File: src/rtl/reg_file_2r1w.sv
// reg_file_2r1w: parametrised 2-read/1-write register array.
// Synchronous writes, registered reads with write-to-read bypass, and a
// clear sequencer that zeroes one entry per cycle.
// Optional build macro: REGFILE_R0_ZERO_EN -- entry 0 hardwired to zero.
//
// state | meaning
// ------+------------------------------------------------------------
// IDLE  | normal operation, writes accepted, clearStart honoured
// CLEAR | zeroing entry[clr_cnt] each cycle, writes and clearStart dropped

module reg_file_2r1w #(
    parameter int BITS_DATA = 32,
    parameter int BITS_ADDR = 3
) (
    input  logic                 clk,
    input  logic                 resetN,
    input  logic                 writeEnable,
    input  logic [BITS_ADDR-1:0] dirrInput,
    input  logic [BITS_DATA-1:0] inputData,
    input  logic [BITS_ADDR-1:0] dirrOutput1,
    input  logic [BITS_ADDR-1:0] dirrOutput2,
    output logic [BITS_DATA-1:0] outputData1,
    output logic [BITS_DATA-1:0] outputData2,
    input  logic                 clearStart,
    output logic                 busy
);

    localparam int DEPTH = 2 ** BITS_ADDR;
    localparam logic [BITS_ADDR-1:0] LAST_ADDR = BITS_ADDR'(DEPTH - 1);

    typedef enum logic {
        IDLE  = 1'b0,
        CLEAR = 1'b1
    } state_t;

    state_t               state, state_nxt;
    logic [BITS_ADDR-1:0] clr_cnt, clr_cnt_nxt;

    logic                 wr_en;
    logic                 wr_en_eff;
    logic [BITS_ADDR-1:0] wr_addr;
    logic [BITS_DATA-1:0] wr_data;

    logic [BITS_DATA-1:0] regs [DEPTH];

    // State and clear counter registers.
    always_ff @(posedge clk or negedge resetN) begin
        if (!resetN) begin
            state   <= IDLE;
            clr_cnt <= '0;
        end else begin
            state   <= state_nxt;
            clr_cnt <= clr_cnt_nxt;
        end
    end

    // Next state and write-port selection: clear sequencer owns the write
    // port while running; a clearStart in IDLE discards that cycle's write.
    always_comb begin
        state_nxt   = state;
        clr_cnt_nxt = clr_cnt;
        wr_en       = 1'b0;
        wr_addr     = dirrInput;
        wr_data     = inputData;
        case (state)
            IDLE: begin
                if (clearStart) begin
                    state_nxt   = CLEAR;
                    clr_cnt_nxt = '0;
                end else begin
                    wr_en = writeEnable;
                end
            end
            CLEAR: begin
                wr_en       = 1'b1;
                wr_addr     = clr_cnt;
                wr_data     = '0;
                clr_cnt_nxt = clr_cnt + BITS_ADDR'(1);
                if (clr_cnt == LAST_ADDR) begin
                    state_nxt = IDLE;
                end
            end
            default: begin
                state_nxt   = IDLE;
                clr_cnt_nxt = '0;
            end
        endcase
    end

`ifdef REGFILE_R0_ZERO_EN
    // Entry 0 never takes a write, so it stays at its reset value of zero
    // and gating here also suppresses forwarding of writes to address 0.
    assign wr_en_eff = wr_en && (wr_addr != '0);
`else
    assign wr_en_eff = wr_en;
`endif

    assign busy = (state == CLEAR);

    // Register array: cleared on reset, one synchronous write per cycle.
    always_ff @(posedge clk or negedge resetN) begin
        if (!resetN) begin
            for (int i = 0; i < DEPTH; i++) begin
                regs[i] <= '0;
            end
        end else if (wr_en_eff) begin
            regs[wr_addr] <= wr_data;
        end
    end

    // Registered read ports with same-edge write forwarding.
    always_ff @(posedge clk or negedge resetN) begin
        if (!resetN) begin
            outputData1 <= '0;
            outputData2 <= '0;
        end else begin
            outputData1 <= (wr_en_eff && (wr_addr == dirrOutput1)) ? wr_data : regs[dirrOutput1];
            outputData2 <= (wr_en_eff && (wr_addr == dirrOutput2)) ? wr_data : regs[dirrOutput2];
        end
    end

endmodule
File: config.mk
export PLATFORM = asap7
export DESIGN_NAME = reg_file_2r1w
export DESIGN_NICKNAME = d
export VERILOG_FILES = /design/src/rtl/reg_file_2r1w.sv
export SDC_FILE = /design/constraint.sdc
export NUM_CORES = 1
export LEC_CHECK = 0
export BUFFER_PORTS_ARGS = -buffer_cell BUFx2_ASAP7_75t_R
export CAP_MARGIN = 15
export CORE_ASPECT_RATIO = 1.2
export CORE_MARGIN = 2
export CORE_UTILIZATION = 35
export CORNER = TC
export CTS_CLUSTER_DIAMETER = 10
export DETAILED_ROUTE_END_ITERATION = 10
export PLACE_DENSITY = 0.64
export SKIP_CTS_REPAIR_TIMING = 1
export SYNTH_ARGS = -nofsm -noshare
export SYNTH_HDL_FRONTEND = slang
export SYNTH_SLANG_ARGS = --single-unit
File: constraint.sdc
# times in ps, capacitances in fF
create_clock -name clk -period 480 [get_ports clk]
set_input_delay 72 -clock clk [delete_from_list [all_inputs] [get_ports clk]]
set_output_delay 72 -clock clk [all_outputs]
set_load 0.5 [all_outputs]
==> results of run 1 <==
## area by class of cell
type,instances,area [sq um],share of cell area (%)
Tie cell,324,14.2,4.57
Sequential cell,324,123,39.6
Timing Repair Buffer,169,15.1,4.86
Multi-Input combinational cell,1340,132,42.5
Clock inverter,10,2.45,0.790
Tap cell,283,8.25,2.66
Inverter,199,8.73,2.82
Clock buffer,26,7.00,2.26
## per-stage QoR
stage	hold slack [ps]	cell area [sq um]	utilization [%]	setup WS (ps)
after floorplan	50.8	292	-	187
after global placement	70.2	300	38.3	79.5
after detailed placement	70.1	300	38.3	77.1
after CTS	-18.3	310	39.6	68.6
after global routing	7.51	310	39.6	49.8
final	11.5	310	39.6	59.8
## sequential cells by signal, summed over array words and instances, names as in the netlist
register     flops
busy             1
clr_cnt          3
outputData1     32
outputData2     32
regs           256
## layer usage
layer	up-vias	part of all wire [%]	track usage, %
M7	-	0	0
M6	0	0	0
M5	0	1.9	1.21
M4	104	9.8	1.41
M3	1332	51	17.0
M2	11800	37	18.5
M1	7266	-	-
## cell families (layout without fill, tap and decap cells)
group	count (synthesis)	after routing	synth area share [%]
AOI/OAI and AO/OA	686	686	26.0
other	1	324	0.0158
and+or+nand+nor	650	650	21.3
xor gates and xnor gates	4	4	0.231
DFF	324	324	44.3
buffers and inverters	375	404	8.28
## where the power goes
group	leakage (uW)	switching [uW]	internal [uW]
Sequential	0.0557	336	1390
Combinational	0.141	1190	1140
Clock	0.0126	318	323
Total	0.209	1850	2850
## cell usage in the layout, fill, tap and decap left out, types with 2 or more instances in the layout
master        netlist  layout
CKINVDCx6p67        0       3
DFFASRHQNx1       324     324
NOR2x1              5       5
BUFx3              19      36
INVx3               1       3
AND2x2             40      40
OR3x1               6       6
NAND3x1             3       3
OAI21x1             3       3
NAND2x1           456     456
BUFx6f             14      19
BUFx16f             0      18
OR4x1              32      32
TIEHIx1             1     324
AO21x1            165     165
OR2x2               3       3
BUFx10              0       3
BUFx2             140     111
OA22x2             32      32
CKINVDCx10          0       2
NAND3x2             2       2
XNOR2x2             2       2
XOR2x2              2       2
AND4x1             66      66
INVx1             198     198
AND3x1             35      35
AO21x2             30      30
AOI21x1             3       3
OA211x2           192     192
BUFx8               0       7
OA21x2            258     258
## worst paths after layout
path | from | slack (ps) | depth (start not counted) | end
setup / recovery | busy | 60 | 7 | regs[145]
hold / removal | resetN | 11 | 3 | regs[27]
setup reg to reg | busy | 60 | 7 | regs[145]
hold reg to reg | regs[95] | 70 | 2 | regs[95]
max in group asynchronous | resetN | 297 | 5 | regs[79]
min in group clk | clearStart | 24 | 4 | clr_cnt[0]
## synth_stat cells
cell           n  share of area, %
BUFx2        140               3.7
OR3x1          6              0.19
AND4x1        66               2.4
OA211x2      192               8.1
OA21x2       258               9.5
NOR2x2         1             0.053
AO21x2        30               1.1
AOI21x1        3              0.13
OR2x2          3             0.095
DFFASRHQNx1  324                44
XNOR2x2        2              0.12
TIEHIx1        1             0.016
INVx1        198               3.1
INVx3          1             0.026
XOR2x2         2              0.12
OAI21x1        3              0.13
AO21x1       165               5.2
OR4x1         32               1.2
NAND2x1      456                14
NAND3x1        3              0.17
AND3x1        35               1.1
AND2x2        40               1.3
BUFx4f         3              0.13
NOR2x1         5              0.16
OR4x2          1             0.042
OA22x2        32               1.7
BUFx3         19              0.60
NAND3x2        2              0.21
BUFx6f        14              0.74
OA31x2         1             0.079
AO32x1         2             0.084
## worst max-delay path, stage by stage, from the launching register on
cell and delay [ps]:
DFFASRHQNx1 93, BUFx3 44, OR2x2 38, AND2x2 48, OR3x1 41, BUFx3 50, NAND2x1 31, OA21x2 26
==> impl_metrics.csv, run 1 <==
group,metric,value,unit
run_status,status,"finished, final reports clean",
yosys,syn_inst,2040,
critical_path,end_kind,"flip-flop",
grt,grt_pass1_vias,17900,
place,hpwl,4.59,mm
place,io_buffers,109,
cts,cts_tree,"done",
timing,min_period,420,ps
timing,setup_tns,0,ps
drt,dr_total_vias,20500,
yosys,syn-cell-area,278,sq um
power_and_ir_drop,vdd_drop_max,6.94,mV
power_and_ir_drop,leakage,0.209,uW
flow_run,drv_cap,0,
yosys,yosysWarnings,1,
drt,viasPerCell,7.68,
timing,tightest_slew,274,ps
floorplanning,ios,110,
grt,grt_max_degree,117,
floorplanning,start_util,35.5,%
drt,drt.antenna.violating_nets,0,
cts,cts_max_level,1,
timing,post-route-period-util,87.5,%
cts,clkSinkCount,324,
drt,wirelength,7.14,mm
timing,rsz0062_at_grt,"no",
yosys,ys_seq_area_share,44.3,%
critical_path,worstPathArrival,491,ps
cts,cts_root_buf,"BUFx8",
yosys,avgSynthCellArea,0.136,sq um
power_and_ir_drop,power.total,4700,uW
cts,path_clk_slew,16,ps
yosys,synth_cell_types,31,
place,place_inst,2635,
grt,track_usage,7.90,%
critical_path,path_max_fanout,38,
final_layout,num-nets-final,2424,
final_layout,antenna_cells,0,
timing,hold_viol_final,0,
floorplanning,dieArea,0.00104,sq mm
drt,drt_iter0_drc,541,
floorplanning,num_rows,113,
timing,setup_viol,0,
critical_path,worst-setup-path-type,"reg2reg",
critical_path,worstPathRequired,550,ps
grt,grt_pass1_wl,10.5,mm
critical_path,start_kind,"flip-flop",
drt,drc,0,
cts,cts_made_buffers,21,
power_and_ir_drop,p_per_area,15100,mW/mm^2
cts,clock_latency,95,ps
timing,drv_slew,0,
timing,max_freq,2.38,GHz
worst_hold_path,hold_class,"in2async",
floorplanning,die_h,34.8,um
final_layout,nFillCells,3929,
yosys,yosys_register_bits,324,
timing,relSlewSlack,14.3,%
timing,skew,9.43,ps
drt,wl_m2,2.63,mm
place,place_congestion,0.561,
drt,routed-wl-m4,702,um
drt,first_pass_iters,4,
final_layout,syn_to_final_growth,11.8,%
floorplanning,core_area,783,sq um
final_layout,drive_gt1_share,32.2,%
floorplanning,dieWidth,29.7,um
cts,clock_path_buffers,3,
grt,overflow,0,
drt,wire_per_inst,2.67,um
final_layout,post_layout_nonfiller_instances,2675,
drt,route.m3.wl,3.66,mm
No activity file was read; power rests on OpenSTA's default activity.
==> run 2, diff against run 1 <==
--- a/config.mk
+++ b/config.mk
@@ -13,7 +13,7 @@
 export CORNER = TC
 export CTS_CLUSTER_DIAMETER = 10
 export DETAILED_ROUTE_END_ITERATION = 10
-export PLACE_DENSITY = 0.64
+export PLACE_DENSITY = 0.66
 export SKIP_CTS_REPAIR_TIMING = 1
 export SYNTH_ARGS = -nofsm -noshare
 export SYNTH_HDL_FRONTEND = slang
==> constraint.sdc (replaced) <==
# times in ps, capacitances in fF
create_clock -name clk -period 380 [get_ports clk]
set_input_delay 57 -clock clk [delete_from_list [all_inputs] [get_ports clk]]
set_output_delay 57 -clock clk [all_outputs]
set_load 0.5 [all_outputs]
==> run 2 against run 1 <==
Cell area increased by 0.68%; flip-flop and latch count unchanged; register-to-register slack got worse by 39 ps; routed wire length increased by 6.5%; clock skew increased by 0.89 ps; total power increased by 30%; critical endpoint is now regs[211]; largest power group unchanged.
==> impl_metrics.csv, run 2 (synthesis results as in run 1) <==
group,metric,value,unit
drt,wire_per_inst,2.83,um
drt,drt_iter0_drc,619,
final_layout,post_layout_nonfiller_instances,2688,
drt,viasPerCell,7.77,
critical_path,worstPathArrival,432,ps
run_status,status,"finished, final reports clean",
flow_run,drv_cap,0,
cts,cts_tree,"done",
floorplanning,ios,110,
critical_path,r2r_start,"busy",
final_layout,post-route-util,39.9,%
grt,grt_pass1_vias,18400,
timing,skew,10.3,ps
timing,tightest_slew,266,ps
floorplanning,core_area,783,sq um
power_and_ir_drop,p_per_area,19500,mW/mm^2
critical_path,start_kind,"flip-flop",
cts,cts_root_buf,"BUFx8",
final_layout,antenna_cells,0,
timing,min_period,359,ps
drt,first_pass_iters,4,
cts,cts_max_level,1,
place,hpwl,4.69,mm
cts,cts_made_buffers,21,
floorplanning,dieWidth,29.7,um
timing,drv_slew,0,
critical_path,r2r_end,"regs[211]",
power_and_ir_drop,vdd_drop_max,7.30,mV
place,io_buffers,109,
timing,setup_tns,0,ps
final_layout,largest_reg_flops,256,
timing,max_freq,2.79,GHz
floorplanning,die_h,34.8,um
final_layout,top_register,"regs",
final_layout,largestRegisters,"regs (256), outputData1 (32), outputData2 (32)",
place,dpl-instance-area,303,sq um
final_layout,final_common_cell,"NAND2x1",
final_layout,syn_to_final_growth,12.5,%
critical_path,worst-setup-path-type,"reg2reg",
drt,dr_total_vias,20900,
drt,drc,0,
worst_hold_path,hold_class,"in2async",
drt,wirelength,7.60,mm
final_layout,num-nets-final,2435,
final_layout,final_cell_mix,"NAND2x1, DFFASRHQNx1, TIEHIx1",
critical_path,worstPathRequired,453,ps
drt,drt.antenna.violating_nets,0,
final_layout,multi_input_area,132,sq um
critical_path,end_kind,"flip-flop",
cts,clock_path_buffers,3,
cts,clkSinkCount,324,
final_layout,seq_area,123,sq um
floorplanning,num_rows,113,
final_layout,drive_gt1_share,32.6,%
critical_path,r2r_setup_slack,21,ps
timing,hold_viol_final,0,
timing,post-route-period-util,94.5,%
cts,path_clk_slew,17,ps
grt,track_usage,8.41,%
timing,hold_ws,3.71,ps
grt,overflow,0,
place,place_congestion,0.568,
timing,relSlewSlack,16.9,%
timing,rsz0062_at_grt,"no",
grt,grt_max_degree,169,
final_layout,design_area,312,sq um
place,place_inst,2644,
final_layout,nFillCells,3825,
critical_path,reg2regPathDepth,7,
grt,grt_pass1_wl,11.1,mm
cts,clock_latency,95,ps
timing,setup_viol,0,
floorplanning,dieArea,0.00104,sq mm
critical_path,path_max_fanout,28,
floorplanning,start_util,35.5,%
power_and_ir_drop,leakage,0.215,uW
run 2: changes by cell type in the layout (fill, tap and decap cells not counted), sizes merged:
cell	delta
BUF	+17
CKINVDC	-4
run 2: power by group:
part | total (uW) | internal, uW | switching, uW
clock network | 836 | 447 | 390
logic | 3080 | 1490 | 1590
registers | 2180 | 1760 | 425
run 2: worst max path at each step:
stage / start / end / slack, ps
floorplan: busy / regs[10] / 87
global placement: busy / regs[182] / 25
detailed placement: busy / regs[39] / 21
CTS: busy / regs[178] / 13
global route: busy / regs[178] / 15
finish: busy / regs[211] / 21
run 2: worst max-delay path, cell delays in order, from the launching register on:
cell and delay, ps:
DFFASRHQNx1 84, BUFx6f 40, OR2x2 32, OA31x2 33, OR3x1 40, BUFx6f 28
NAND2x1 26, OA21x2 25
run 2: through the flow:
step	power (uW)	setup slack, ps
floorplan	4670	86.6
global placement	5210	24.9
detailed placement	5240	20.8
CTS	6080	12.9
global route	6290	14.9
finish	6100	21.0
run 2: area by class of cell:
class / instances / area share, %
Tap cell: 283 / 2.64
Timing Repair Buffer: 180 / 5.62
Inverter: 199 / 2.80
Tie cell: 324 / 4.54
Clock inverter: 6 / 0.355
Sequential cell: 324 / 39.3
Clock buffer: 32 / 2.55
Multi-Input combinational cell: 1340 / 42.2
run 2: per-layer routing:
metal  track usage, %  share of wire [%]  wire [um]
M2               19.4                 34       2600
M3               17.6                 50       3810
M4               2.34                 13        998
M5               1.48                2.4        183
M6             0.0293              0.026          2
M7             0.0852               0.11          8
==> run 3, diff against run 2 <==
--- a/config.mk
+++ b/config.mk
@@ -5,15 +5,17 @@
 export SDC_FILE = /design/constraint.sdc
 export NUM_CORES = 1
 export LEC_CHECK = 0
-export BUFFER_PORTS_ARGS = -buffer_cell BUFx2_ASAP7_75t_R
+export BUFFER_PORTS_ARGS = -buffer_cell BUFx3_ASAP7_75t_R
 export CAP_MARGIN = 15
+export CELL_PAD_IN_SITES_DETAIL_PLACEMENT = 1
+export CELL_PAD_IN_SITES_GLOBAL_PLACEMENT = 1
 export CORE_ASPECT_RATIO = 1.2
 export CORE_MARGIN = 2
 export CORE_UTILIZATION = 35
 export CORNER = TC
 export CTS_CLUSTER_DIAMETER = 10
 export DETAILED_ROUTE_END_ITERATION = 10
-export PLACE_DENSITY = 0.66
+export PLACE_DENSITY = 0.75
 export SKIP_CTS_REPAIR_TIMING = 1
 export SYNTH_ARGS = -nofsm -noshare
 export SYNTH_HDL_FRONTEND = slang
==> run 3 against run 2 <==
Combinational power hardly changed; sequential share of layout area decreased by 0.21 points; routed wire length decreased by 0.33%; register-to-register slack gained 7 ps; cell area is 0.53% higher; critical path type unchanged; largest cell class unchanged; highest routed layer unchanged.
==> impl_metrics.csv, run 3 (synthesis results as in run 1) <==
group,metric,value,unit
final_layout,nFillCells,4798,
power_and_ir_drop,pwr-share-comb,50.6,%
critical_path,worstPathRequired,450,ps
power_and_ir_drop,power.switching,2390,uW
floorplanning,start_util,35.5,%
grt,grt_pass1_wl,11.3,mm
power_and_ir_drop,power.total,6120,uW
final_layout,antenna_cells,0,
critical_path,end_kind,"flip-flop",
timing,setup_viol,0,
cts,cts_made_buffers,21,
timing,post-route-period-util,92.5,%
final_layout,drive_gt1_share,32.8,%
final_layout,final_common_cell,"NAND2x1",
grt,top_usage_layer,"M2",
cts,cts_root_buf,"BUFx8",
critical_path,worst-setup-path-type,"reg2reg",
drt,drt.antenna.violating_nets,0,
grt,grtUsagem3,18.5,%
power_and_ir_drop,p_clk_share,13.7,%
timing,skew,10.3,ps
grt,grtUsagem2,19.4,%
grt,grt_use_m4,1.51,%
final_layout,syn_to_final_growth,13.1,%
grt,track_usage,8.45,%
grt,overflow,0,
drt,wire_per_inst,2.81,um
critical_path,r2r_setup_slack,28,ps
power_and_ir_drop,pwr-share-seq,35.7,%
cts,clock_path_buffers,3,
final_layout,largest_reg_flops,256,
timing,rsz0062_at_grt,"no",
place,hpwl,4.86,mm
drt,viasPerCell,7.74,
grt,grt_max_degree,93,
floorplanning,core_area,783,sq um
flow_run,drv_cap,0,
place,place_congestion,0.568,
power_and_ir_drop,vdd_drop_max,7.76,mV
critical_path,start_kind,"flip-flop",
timing,relSlewSlack,42.0,%
timing,tightest_slew,186,ps
drt,first_pass_iters,4,
drt,drc,0,
final_layout,largestRegisters,"regs (256), outputData1 (32), outputData2 (32)",
timing,hold_viol_final,0,
cts,cts_max_level,1,
floorplanning,die_h,34.8,um
grt,grt_pass1_vias,19400,
critical_path,path_max_fanout,34,
floorplanning,dieWidth,29.7,um
cts,path_clk_slew,18,ps
power_and_ir_drop,leakage,0.219,uW
timing,setup_tns,0,ps
final_layout,multi_input_area,132,sq um
floorplanning,dieArea,0.00104,sq mm
floorplanning,ios,110,
place,io_buffers,109,
floorplanning,num_rows,113,
critical_path,reg2regPathDepth,7,
worst_hold_path,hold_class,"in2async",
power_and_ir_drop,p_sw_share,39.1,%
drt,dr_total_vias,20900,
run_status,status,"finished, final reports clean",
final_layout,final_cell_mix,"NAND2x1, DFFASRHQNx1, TIEHIx1",
power_and_ir_drop,p_per_area,19500,mW/mm^2
cts,clock_latency,94,ps
cts,cts_tree,"done",
drt,wirelength,7.58,mm
drt,drt_iter0_drc,456,
final_layout,seq_area,123,sq um
timing,drv_slew,0,
final_layout,num-nets-final,2443,
final_layout,post-route-util,40.1,%
power_and_ir_drop,p_int,3730,uW
cts,clkSinkCount,324,
timing,hold_ws,11.4,ps
final_layout,top_register,"regs",
timing,min_period,352,ps
timing,max_freq,2.84,GHz
critical_path,worstPathArrival,422,ps
run 3: changes by cell type in the layout (fill, tap and decap cells not counted), moves of 2 or more:
cell / before / now
INVx4: 1 / 3
BUFx6f: 25 / 30
BUFx8: 7 / 10
BUFx10: 11 / 7
INVx3: 3 / 1
BUFx2: 112 / 5
BUFx3: 36 / 147
BUFx24: 3 / 1
run 3: path summary, 6_finish.rpt:
| path | start | endpoint |
|---|---|---|
| setup / recovery | busy | regs[47] |
| max in group asynchronous | resetN | regs[27] |
| min in group clk | clearStart | clr_cnt[0] |
| hold reg to reg | regs[214] | regs[214] |
| setup reg to reg | busy | regs[47] |
| hold / removal | resetN | outputData2[30] |
run 3: metal layers:
| metal | up-vias | wire (um) |
|---|---|---|
| M3 | 1283 | 3890 |
| M5 | 2 | 181 |
| M4 | 151 | 751 |
| M1 | 7305 | - |
| M2 | 12100 | 2750 |
| M7 | - | 2 |
| M6 | 2 | 0 |
run 3: metrics by stage:
| step | cells | setup slack, ps | cell area (sq um) |
|---|---|---|---|
| global route | 2695 | 20.3 | 314 |
| detailed placement | 2650 | 19.5 | 304 |
| global placement | 2650 | 23.2 | 304 |
| floorplan | 2363 | 86.6 | 292 |
| CTS | 2687 | 13.2 | 313 |
| finish | 2695 | 28.3 | 314 |
run 3: final cells by class:
| type | count | share of cell area, % |
|---|---|---|
| tap | 283 | 2.63 |
| clock inverter | 7 | 0.413 |
| multi-input combinational | 1340 | 41.9 |
| sequential | 324 | 39.1 |
| tie | 324 | 4.51 |
| clock buffer | 30 | 2.50 |
| timing repair buffer | 188 | 6.09 |
| inverter | 199 | 2.78 |
run 3: power groups by stage:
stage                     clock network [uW]  logic (uW)  registers (uW)
after floorplan                            0        2530            2150
after global placement                     0        3020            2200
after detailed placement                   0        3060            2210
after CTS                                844        3080            2190
after global routing                     874        3240            2210
final                                    839        3090            2180
run 3: worst max-delay path, cell delays in order, from the launching register on:
cell,delay [ps]
DFFASRHQNx1,76
BUFx3,29
BUFx3,28
INVx3,10
AO32x2,54
NAND3x2,32
BUFx6f,35
OA21x2,38
